--- config.mk ---
export PLATFORM = ihp-sg13g2
export DESIGN_NAME = shift8_ctrl_flat
export DESIGN_NICKNAME = d
export VERILOG_FILES = /design/src/rtl/shift8_ctrl_pkg.sv /design/src/rtl/shift8_ctrl_if.sv /design/src/rtl/shift8_ctrl_dp.sv /design/src/rtl/shift8_ctrl.sv /design/src/flat_wrapper.sv
export SDC_FILE = /design/constraint.sdc
export NUM_CORES = 1
export LEC_CHECK = 0
export BUFFER_PORTS_ARGS = -buffer_cell sg13g2_buf_1
export CORE_UTILIZATION = 25
export CTS_CLUSTER_SIZE = 6
export DETAILED_ROUTE_END_ITERATION = 12
export RECOVER_POWER = 50
export SLEW_MARGIN = 20
export SYNTH_ARGS = -nofsm -noshare
export SYNTH_HDL_FRONTEND = slang
export SYNTH_SLANG_ARGS = --single-unit
export TNS_END_PERCENT = 30
--- constraint.sdc ---
create_clock -name clk -period 2.9 [get_ports clk]
set_input_delay 0.145 -clock clk [delete_from_list [all_inputs] [get_ports clk]]
set_output_delay 0.145 -clock clk [all_outputs]
set_load 0.01 [all_outputs]
--- src/rtl/shift8_ctrl_pkg.sv ---
`default_nettype none
// ============================================================================
// Module      : shift8_pkg
// Description : Shared constants for the shift8_ctrl LED-chaser sequencer:
//               data width, shift-mode codes, FSM state codes and the
//               ping-pong direction encoding.
// Revision    : 1.0 - initial release
// ============================================================================
package shift8_pkg;

  localparam int DW = 8;

  // Shift modes carried by the start command
  localparam logic [1:0] MODE_ROL  = 2'd0;
  localparam logic [1:0] MODE_ROR  = 2'd1;
  localparam logic [1:0] MODE_PING = 2'd2;
  localparam logic [1:0] MODE_SHL  = 2'd3;

  // Sequencer states
  localparam logic [1:0] ST_IDLE = 2'd0;
  localparam logic [1:0] ST_RUN  = 2'd1;
  localparam logic [1:0] ST_DONE = 2'd2;

  // Ping-pong travel direction
  localparam logic DIR_LEFT  = 1'b0;
  localparam logic DIR_RIGHT = 1'b1;

endpackage : shift8_pkg
`default_nettype wire

--- src/rtl/shift8_ctrl_if.sv ---
`default_nettype none
// ============================================================================
// Module      : shift8_ctrl_if
// Description : Command/status bundle between board control logic and the
//               shift8_ctrl sequencer.
//                 start   : command strobe (sampled in IDLE only)
//                 mode    : shift mode (see shift8_pkg MODE_*)
//                 pattern : value loaded on an accepted start
//                 steps   : step count, 0 = run until stop
//                 stop    : abort request (sampled in RUN only)
//                 pause   : freeze request, present only when
//                           SHIFT8_CTRL_PAUSE_EN is defined
//                 data    : shift register contents
//                 busy    : high while running
//                 done    : one-cycle completion pulse
//               master = command source, slave = sequencer.
// Revision    : 1.0 - initial release
// ============================================================================
interface shift8_ctrl_if;
  import shift8_pkg::*;

  logic          start;
  logic [1:0]    mode;
  logic [DW-1:0] pattern;
  logic [7:0]    steps;
  logic          stop;
`ifdef SHIFT8_CTRL_PAUSE_EN
  logic          pause;
`endif
  logic [DW-1:0] data;
  logic          busy;
  logic          done;

  modport master (
    output start, mode, pattern, steps, stop,
`ifdef SHIFT8_CTRL_PAUSE_EN
    output pause,
`endif
    input  data, busy, done
  );

  modport slave (
    input  start, mode, pattern, steps, stop,
`ifdef SHIFT8_CTRL_PAUSE_EN
    input  pause,
`endif
    output data, busy, done
  );

endinterface : shift8_ctrl_if
`default_nettype wire

--- src/rtl/shift8_ctrl_dp.sv ---
`default_nettype none
// ============================================================================
// Module      : shift8_dp
// Description : 8-bit display shift register. Loads load_val on load,
//               otherwise applies one shift in the selected mode on step.
//               dir_flip tells the controller that the current ping-pong
//               step bounces off an end and reverses travel.
//   Ports : clk, rst       - clock, synchronous active-high reset
//           load, load_val - parallel load
//           step           - apply one shift this edge
//           mode, dir      - shift mode and ping-pong direction
//           data           - register contents
//           dir_flip       - ping-pong bounce indication
// Revision    : 1.0 - initial release
// ============================================================================
module shift8_dp
  import shift8_pkg::*;
#(
  parameter logic [DW-1:0] INI = 8'h01
) (
  input  logic          clk,
  input  logic          rst,
  input  logic          load,
  input  logic [DW-1:0] load_val,
  input  logic          step,
  input  logic [1:0]    mode,
  input  logic          dir,
  output logic [DW-1:0] data,
  output logic          dir_flip
);

  logic [DW-1:0] r_data;
  logic [DW-1:0] w_next;
  logic          w_go_left;

  always_comb begin
    w_next    = r_data;
    dir_flip  = 1'b0;
    w_go_left = 1'b1;
    unique case (mode)
      MODE_ROL: w_next = {r_data[DW-2:0], r_data[DW-1]};
      MODE_ROR: w_next = {r_data[0], r_data[DW-1:1]};
      MODE_SHL: w_next = {r_data[DW-2:0], 1'b0};
      default: begin
        // Bounce when the lit end is reached, then shift the other way
        dir_flip  = (dir == DIR_LEFT) ? r_data[DW-1] : r_data[0];
        w_go_left = ((dir == DIR_LEFT) != dir_flip);
        w_next    = w_go_left ? {r_data[DW-2:0], 1'b0} : {1'b0, r_data[DW-1:1]};
      end
    endcase
  end

  always_ff @(posedge clk) begin
    if (rst) begin
      r_data <= INI;
    end else if (load) begin
      r_data <= load_val;
    end else if (step) begin
      r_data <= w_next;
    end
  end

  assign data = r_data;

endmodule : shift8_dp
`default_nettype wire

--- src/rtl/shift8_ctrl.sv ---
`default_nettype none
// ============================================================================
// Module      : shift8_ctrl
// Description : Sequencer for an 8-bit LED-chaser shift register. Accepts a
//               start command (pattern, mode, steps), advances the register
//               one step per prescaler tick (every 2^NP clocks) and emits a
//               one-cycle done pulse on completion or stop.
//   Ports : clk  - system clock
//           rst  - synchronous active-high reset
//           bus  - shift8_ctrl_if.slave command/status bundle
//   Params: NP   - prescaler width in bits
//           INI  - data value after reset
//   Build : SHIFT8_CTRL_PAUSE_EN adds the pause input, which freezes the
//           prescaler, step counter and shifting while held in RUN.
// Revision    : 1.0 - initial release
// ============================================================================
module shift8_ctrl
  import shift8_pkg::*;
#(
  parameter int            NP  = 22,
  parameter logic [DW-1:0] INI = 8'h01
) (
  input  logic         clk,
  input  logic         rst,
  shift8_ctrl_if.slave bus
);

  logic [1:0]    r_state;
  logic [1:0]    w_next_state;
  logic [NP-1:0] r_pre;
  logic [7:0]    r_cnt;
  logic [1:0]    r_mode;
  logic          r_dir;
  logic          r_busy;
  logic          r_done;
  logic [DW-1:0] w_data;
  logic          w_dir_flip;
  logic          w_pause;
  logic          w_tick;
  logic          w_load;
  logic          w_advance;
  logic          w_step;

`ifdef SHIFT8_CTRL_PAUSE_EN
  assign w_pause = bus.pause;
`else
  assign w_pause = 1'b0;
`endif

  assign w_tick = &r_pre;

  // State register
  always_ff @(posedge clk) begin
    if (rst) begin
      r_state <= ST_IDLE;
    end else begin
      r_state <= w_next_state;
    end
  end

  // Next-state logic; stop takes priority over a coinciding tick
  always_comb begin
    w_next_state = r_state;
    unique case (r_state)
      ST_IDLE: if (bus.start) w_next_state = ST_RUN;
      ST_RUN: begin
        if (bus.stop) begin
          w_next_state = ST_DONE;
        end else if (!w_pause && w_tick && (r_cnt == 8'd1)) begin
          w_next_state = ST_DONE;
        end
      end
      ST_DONE: w_next_state = ST_IDLE;
      default: w_next_state = ST_IDLE;
    endcase
  end

  // Control outputs of the FSM
  always_comb begin
    w_load    = 1'b0;
    w_advance = 1'b0;
    w_step    = 1'b0;
    unique case (r_state)
      ST_IDLE: w_load = bus.start;
      ST_RUN: begin
        w_advance = !bus.stop && !w_pause;
        w_step    = w_advance && w_tick;
      end
      default: ;
    endcase
  end

  // Prescaler, step counter, latched command and registered status
  always_ff @(posedge clk) begin
    if (rst) begin
      r_pre  <= '0;
      r_cnt  <= 8'd0;
      r_mode <= MODE_ROL;
      r_dir  <= DIR_LEFT;
      r_busy <= 1'b0;
      r_done <= 1'b0;
    end else begin
      r_busy <= (w_next_state == ST_RUN);
      r_done <= (w_next_state == ST_DONE);
      if (w_load) begin
        r_pre  <= '0;
        r_cnt  <= bus.steps;
        r_mode <= bus.mode;
        r_dir  <= DIR_LEFT;
      end else if (w_advance) begin
        r_pre <= r_pre + NP'(1);
        if (w_step) begin
          // A count of 0 means continuous, so it never decrements
          if (r_cnt > 8'd1) r_cnt <= r_cnt - 8'd1;
          if (w_dir_flip) r_dir <= ~r_dir;
        end
      end
    end
  end

  shift8_dp #(
    .INI (INI)
  ) u_dp (
    .clk      (clk),
    .rst      (rst),
    .load     (w_load),
    .load_val (bus.pattern),
    .step     (w_step),
    .mode     (r_mode),
    .dir      (r_dir),
    .data     (w_data),
    .dir_flip (w_dir_flip)
  );

  assign bus.data = w_data;
  assign bus.busy = r_busy;
  assign bus.done = r_done;

endmodule : shift8_ctrl
`default_nettype wire

--- src/flat_wrapper.sv ---
// flat-port wrapper written by rule: the top's interface ports become plain ports
module shift8_ctrl_flat import shift8_pkg::*;
#(
  parameter int            NP  = 22,
  parameter logic [DW-1:0] INI = 8'h01
)
  (clk, rst, bus_start, bus_mode, bus_pattern, bus_steps, bus_stop, bus_data, bus_busy, bus_done);
  shift8_ctrl_if bus_i ();
  input  logic clk;
  input  logic rst;
  input wire logic [$bits(bus_i.start)-1:0] bus_start;
  input wire logic [$bits(bus_i.mode)-1:0] bus_mode;
  input wire logic [$bits(bus_i.pattern)-1:0] bus_pattern;
  input wire logic [$bits(bus_i.steps)-1:0] bus_steps;
  input wire logic [$bits(bus_i.stop)-1:0] bus_stop;
  output wire logic [$bits(bus_i.data)-1:0] bus_data;
  output wire logic [$bits(bus_i.busy)-1:0] bus_busy;
  output wire logic [$bits(bus_i.done)-1:0] bus_done;
  assign bus_i.start = bus_start;
  assign bus_i.mode = bus_mode;
  assign bus_i.pattern = bus_pattern;
  assign bus_i.steps = bus_steps;
  assign bus_i.stop = bus_stop;
  assign bus_data = bus_i.data;
  assign bus_busy = bus_i.busy;
  assign bus_done = bus_i.done;
  shift8_ctrl #(.NP(NP), .INI(INI)) u_core (.clk(clk), .rst(rst), .bus(bus_i));
endmodule
== Word level (Yosys, flattened, before mapping) ==
Index checks and enable logic that the tools add are counted.
Word-level totals
  bits in registers: 45
  bits in latches: 0
  RAM bits: 0
  memory bits (read-only): 0
  bits of input ports: 22
  output and inout bits: 10
  logic and storage cells: 49
  memories: 0
Operators by class
  $add $sub $neg: 2
  multiply operators: 0
  divide/modulo/power cells: 0
  order comparisons: 1
  equality and inequality tests: 7
  shift-type cells: 0
  mux-type cells: 17
  bitwise logic cells: 1
  reduce and logical (&&, ||, !) cells: 13
Operator list (number)
  $mux W8: 7
  $pmux W8 S3: 1
  $add A22 B1 Y22 const B: 1
  $reduce_and A22 Y1: 1
  $eq A8 B1 Y1 const B: 1
  $gt A8 B1 Y1 const B: 1
  $sub A8 B1 Y8 const B: 1
  $eq A2 B1 Y1 const B: 3
  $mux W2: 3
  $reduce_and A3 Y1: 2
  $reduce_bool A2 Y1: 3
  $mux W1: 5
  $eq A2 B2 Y1 const B: 2
  $logic_not A2 Y1: 2
  $pmux W2 S2: 1
  $reduce_or A3 Y1: 1
  $logic_and A1 B1 Y1: 2
  $reduce_or A2 Y1: 1
  $logic_not A1 Y1: 1
  $ne A1 B1 Y1: 1
  $not A1 Y1: 1

== Depth between registers and ports, before layout ==
Gate-level depths: netlist of run 1.
  depth in word-level cells: 6
  mapped depth: 7
  depth with buffers taken out: 5

== Modules after synthesis ==
From an unflattened synthesis of run 1, not the netlist that was laid out.
Unflattened totals
  cells, all modules: 307
  area, all modules: 4742.7 µm²
By module, submodules not included
  shift8_ctrl: times used 1, cells an instance 215, area each 3559.9 µm²
  shift8_dp: times used 1, cells an instance 92, area each 1182.8 µm²

== Least setup slack after synthesis of run 1 ==
OpenSTA, ideal clock, no wires.
  path kind: register -> register
  from: reg u_core.r_pre[4]
  to: reg u_core.u_dp.r_data[1], in the netlist u_core.u_dp.data[1]
  arrival: 1.101 ns
  required time: 2.779 ns
  slack: 1.678 ns
  stages on the path, launching flop included: 7
  buffers on the path: 1
  clock period less this slack: 1.222 ns
  cell sequence: dfrbpq_1 > nand4_1 > nor4_2 > nand3_1 > buf_4 > or4_1 > nand3_1
On the way
  word-level cells in the longest chain between the ends: 4
Ends and longest elaborated chain
  from (decl): line shift8_ctrl.sv:30  | logic [NP-1:0] r_pre;
  from (signal assigned): line shift8_ctrl.sv:111  | r_pre <= r_pre + NP'(1);
  $reduce_and A22 Y1: line shift8_ctrl.sv:50  | assign w_tick = &r_pre;
  $logic_and A1 B1 Y1: line shift8_ctrl.sv:87  | w_step = w_advance && w_tick;
  $mux W1: line shift8_ctrl.sv:83  | unique case (r_state)
  $reduce_bool A2 Y1 (no source line)
  to (signal assigned): line shift8_ctrl_dp.sv:57  | r_data <= load_val;
  to (signal assigned): line shift8_ctrl_dp.sv:59  | r_data <= w_next;
  to (decl): line shift8_ctrl_dp.sv:32  | logic [DW-1:0] r_data;
No other way between the ends.
A chain may end at the register's enable or synchronous reset.

== Final worst setup path of run 1 ==
  from: reg u_core.r_pre[1]
  to: reg u_core.u_dp.r_data[3], in the netlist u_core.u_dp.data[3]
Same word-level chain as after synthesis.

==> results.cfg, run 1 <==
[logic_synthesis]
synth_top_area_frac = 0.457
syn-instance-count = 301
synth_area_mm2 = 0.00461
synth.most_common_cell = dfrbpq_1
ys_seq_elements = 43
yosysWarnings = 1
synthMuxAreaShare = 0
synth_xor_area_frac = 0.0692
synth_comb_area_leader = simple AND/OR/NAND/NOR gates
synth_area_leader_cell = dfrbpq_1
syn_avg_cell_area_um2 = 15.3
synth_compound_area_frac = 0.0779
synth_ff_type = dfrbpq_1
synth.distinct_cells = 29
synth_seq_area_share = 0.457
ys_top_cells_by_area = dfrbpq_1 46%, nand3_1 8.1%, nor2_1 5.3%
yosys.area_share.simple = 0.359
synth_common_cells = 43 x dfrbpq_1, 41 x nand3_1, 34 x nor2_1

[drt]
dr_total_vias = 2302
drc = 0
first_pass_iters = 4
wl_per_cell_um = 22.1
dr.first_iter.drc_count = 109
via_per_inst = 5.86
ant_nets = 0
routed_wl_mm = 8.68

[floorplanning]
core_mm2 = 0.0179
start_util = 0.258
die_x_um = 171
io-pin-count = 32
fp.dieArea_mm2 = 0.0292
taps = 0
num_rows = 35
die_h_um = 171

[timing]
fin_crit_sh = 0.572
period_minus_slack_ns = 1.66
tns_ns = 0
finalHoldViolations = 0
fin_worst_skew_ns = 0.00852
rsz0062_at_grt = no
slew_violations = 0
whs_ns = 0.0778
slew_headroom = 0.800
tightest_slew_ns = 0.500
drv_fanout = 0
setup_viol = 0
fmax_ghz = 0.602

[setup_path]
critPathLaunchType = flip-flop
cpMostUsedCell = nand3_1
worstPathRequired_ns = 3.01
path_class = flip-flop to flip-flop
r2r-end = u_core.u_dp.data[3]
rr_startpoint = u_core.r_pre[1]
crit_chain = nand3_1 > nor4_2 > nand3_1 > buf_1 > buf_1 > or4_1 > nand3_1
slowest_delay_ns = 0.39
crit_path_top_delay_cell = nor4_2
rrSetupSlack_ns = 1.24
path_delay_family = simple AND/OR/NAND/NOR gates
critPathBufInv = 2
ff2ff_path_depth = 7
arrival_ns = 1.77
path_max_fanout = 8
crit_path_end_kind = flip-flop

[cts]
clkSlewWorstSetupHoldPaths_ns = 0.04
insertion_delay_ns = 0.24
postCtsHoldBufs = 0
cts_root_buf = buf_4
cts_sinks = 43
htreeDepth = 3
postCtsSetupRepairBufs = 0
cts_resized = 0
clockBufferDepth = 2
cts_tree = done
cts_inserted_buffers = 9

[global_route]
grt_use_metal4 = 0
grt_usage = 0.0417
grt_pass1_wl_mm = 13.9
use_metal3 = 0.0701
antenna_found_initial = 0
grt_pass1_vias = 2314
grt_max_degree = 9
grt-ovfl-total = 0
grtUsagemetal2 = 0.0997
grt_busiest_layer = Metal2

[min_path]
hold_end = u_core.r_mode[0]
worstHoldStart = bus_mode[0]
hold_class = input pin to flip-flop
hold_depth = 3

[placement]
hpwlAfterDp_mm = 6.84
place.gp.congestion = 0.443
portBuffers = 31
postPlaceCellArea_mm2 = 0.00517

[flow_run]
cap_violations = 0

[power]
pwr_density_cell_mw_per_mm2 = 225
leakagePower_nw = 798
irDropWorstVdd_uv = 1460

[cells_and_area]
nNetsFinal = 412
design_area_mm2 = 0.00532
drive_gt1_frac = 0.0280
antenna_cells = 0
areaGrowthSynthToFinish_pct = 15.3

[run_status]
status = completed
## area by class of cell
type	count	area [um2]
Timing Repair Buffer	52	377
Sequential cell	43	2110
Inverter	7	38.1
Fill cell	1215	12600
Multi-Input combinational cell	234	2330
Clock buffer	9	131
Clock inverter	5	27.2
Tie cell	43	312
## layer usage
metal | wire length [um] | up-vias
Metal3 | 3900 | 21
Metal1 | - | 1243
Metal2 | 4710 | 1038
Metal5 | 0 | -
Metal4 | 69 | 0
## logic make-up after synthesis
group / Yosys count
buffers and inverters: 23
AND/OR/NAND/NOR: 175
AO/OA/AOI/OAI: 37
XOR/XNOR: 22
flip-flops: 43
other: 1
## registers in the layout, indices dropped and copies added (netlist names)
signal,cells
u_core.bus.busy,1
u_core.r_cnt,8
u_core.r_dir,1
u_core.r_mode,2
u_core.r_pre,22
u_core.r_state,1
u_core.u_dp.data,8
## worst min-delay path, cell delays in order
cell,delay (ns)
buf_1,0.05
nand2_1,0.03
a21oi_1,0.05
## cell usage in the layout, fill, tap and decap left out, types with 3 or more instances in the layout
cell / n
tiehi: 43
nor2_1: 34
xnor2_1: 5
a21oi_1: 18
or4_1: 9
and3_1: 3
buf_1: 52
dfrbpq_1: 43
buf_4: 9
nand2b_1: 7
o21ai_1: 13
inv_1: 12
nor3_1: 14
nand3_1: 41
xor2_1: 17
and4_1: 4
nand4_1: 21
a21o_1: 3
nor2b_1: 4
nand2_1: 22
and2_1: 8
## worst max path at each step
stage               startpoint                  end  cells after the start
2_1_floorplan  u_core.r_pre[4]  u_core.u_dp.data[1]                      6
3_3_place_gp   u_core.r_pre[0]  u_core.u_dp.data[2]                      7
3_5_place_dp   u_core.r_pre[0]  u_core.u_dp.data[4]                      7
4_1_cts        u_core.r_pre[0]  u_core.u_dp.data[3]                      7
5_1_grt        u_core.r_pre[0]  u_core.u_dp.data[4]                      7
6_report       u_core.r_pre[1]  u_core.u_dp.data[3]                      7
## through the flow
stage | utilization | power [mW] | std cells | worst slack [ns]
2_1_floorplan | - | 0.907 | 343 | 1.68
3_3_place_gp | 0.289 | 0.941 | 379 | 1.34
3_5_place_dp | 0.289 | 0.942 | 379 | 1.24
4_1_cts | 0.297 | 1.20 | 393 | 1.23
5_1_grt | 0.297 | 1.24 | 393 | 1.08
6_report | 0.297 | 1.19 | 393 | 1.24
## power breakdown
group	switching [mW]	internal (mW)
Combinational	0.0636	0.0339
Sequential	0.0136	0.822
Clock	0.142	0.119
Note: power is estimated with default switching activity, not from simulation.
==> inputs of run 2 (changes only) <==
==> constraint.sdc (replaced) <==
create_clock -name clk -period 1.72 [get_ports clk]
set_input_delay 0.086 -clock clk [delete_from_list [all_inputs] [get_ports clk]]
set_output_delay 0.086 -clock clk [all_outputs]
set_load 0.01 [all_outputs]
==> results.cfg, run 2 (synthesis results as in run 1) <==
[run_status]
status = completed

[global_route]
grt_usage = 0.0421
grt-ovfl-total = 0
grt_pass1_wl_mm = 14.1
grt_pass1_vias = 2370
grt_max_degree = 9
antenna_found_initial = 0

[cts]
insertion_delay_ns = 0.23
clockBufferDepth = 2
clkSlewWorstSetupHoldPaths_ns = 0.05
cts_tree = done
cts_resized = 0
postCtsHoldBufs = 0
cts_root_buf = buf_4
cts_sinks = 43
cts_inserted_buffers = 9
postCtsSetupRepairBufs = 0
htreeDepth = 3

[cells_and_area]
largest_register_ffs = 22
regMostFlops = u_core.r_pre
fin_util = 0.299
regArea_mm2 = 0.00211
multi_input_area_mm2 = 0.00233
antenna_cells = 0
fillers = 1243
drive_gt1_frac = 0.0276
layout_commonest_cell = buf_1
areaGrowthSynthToFinish_pct = 16.1
layout_common_cells = 57 x buf_1, 43 x dfrbpq_1, 43 x tiehi, 41 x nand3_1, 34 x nor2_1
nNetsFinal = 417

[timing]
period_minus_slack_ns = 1.45
rsz0062_at_grt = no
slew_headroom = 0.788
slew_violations = 0
fin_worst_skew_ns = 0.00678
fmax_ghz = 0.689
setup_viol = 0
tightest_slew_ns = 0.532
finalHoldViolations = 0
fin_crit_sh = 0.843
tns_ns = 0
drv_fanout = 0

[floorplanning]
core_mm2 = 0.0179
die_h_um = 171
taps = 0
start_util = 0.258
num_rows = 35
io-pin-count = 32
die_x_um = 171
fp.dieArea_mm2 = 0.0292

[drt]
wl_metal2_mm = 4.62
dr.first_iter.drc_count = 67
wl_per_cell_um = 21.7
drc = 0
dr_total_vias = 2336
first_pass_iters = 4
metal4WireLength_um = 70
ant_nets = 0
routed_wl_mm = 8.65
routed.top_layer = Metal5
via_per_inst = 5.87
dr_wl_metal3_mm = 3.95

[setup_path]
critPathLaunchType = flip-flop
path_max_fanout = 7
worstPathRequired_ns = 1.83
crit_path_top_delay_cell = or4_1
crit_path_end_kind = flip-flop
crit_chain = nand3_1 > nor4_2 > buf_1 > buf_1 > nand2_1 > or4_1 > nand3_1
slowest_delay_ns = 0.23
arrival_ns = 1.56
path_class = flip-flop to flip-flop

[flow_run]
cap_violations = 0

[placement]
portBuffers = 31
hpwlAfterDp_mm = 6.73
place.gp.congestion = 0.443

[power]
irDropWorstVdd_uv = 5960
leakagePower_nw = 792
pwr_density_cell_mw_per_mm2 = 376

[min_path]
hold_class = input pin to flip-flop
[run 2: per-layer routing]
layer / GRT usage / vias to the layer above
Metal2: 0.101 / 1046
Metal4: 0 / 2
Metal5: 0 / -
Metal1: - / 1258
Metal3: 0.0702 / 30
[run 2: per-stage QoR]
stage                     hold WS (ns)  setup WS [ns]  instance area [um2]  power, mW  std cells
final                           0.0271          0.269                 5360       2.01        398
after global routing           0.00873          0.156                 5360       2.10        398
after CTS                       0.0165          0.255                 5360       2.03        398
after detailed placement         0.266          0.264                 5210       1.59        384
after global placement           0.261          0.312                 5210       1.59        384
after floorplan                  0.192          0.498                 4920       1.53        343
[run 2: worst max-delay path, delay by kind of cell (launching register included)]
kind          cells  cell delay (ns)
simple gates      5             0.79
buf+inv           2             0.33
flops             1             0.21
[run 2: report_power, final]
part	total [mW]	internal (mW)	switching (mW)
clock	0.439	0.201	0.237
sequential	1.41	1.39	0.0236
combinational	0.164	0.0577	0.106
[run 2: path summary, 6_finish.rpt]
kind                            slack [ns]              from  depth (start not counted)          endpoint
worst max register to register        0.27   u_core.r_pre[1]                          7   u_core.r_cnt[6]
worst max-delay path                  0.27   u_core.r_pre[1]                          7   u_core.r_cnt[6]
worst min register to register        0.32  u_core.r_pre[21]                          2  u_core.r_pre[21]
worst min-delay path                  0.03      bus_steps[7]                          3   u_core.r_cnt[7]
[run 2: cell type report]
cell class / count / share of cell area
multi-input cells: 234 / 0.435
clock inverters: 5 / 0.00508
clock buffers: 9 / 0.0244
flip-flops and latches: 43 / 0.393
inverters: 7 / 0.00711
tie cells: 43 / 0.0583
repair buffers: 57 / 0.0772
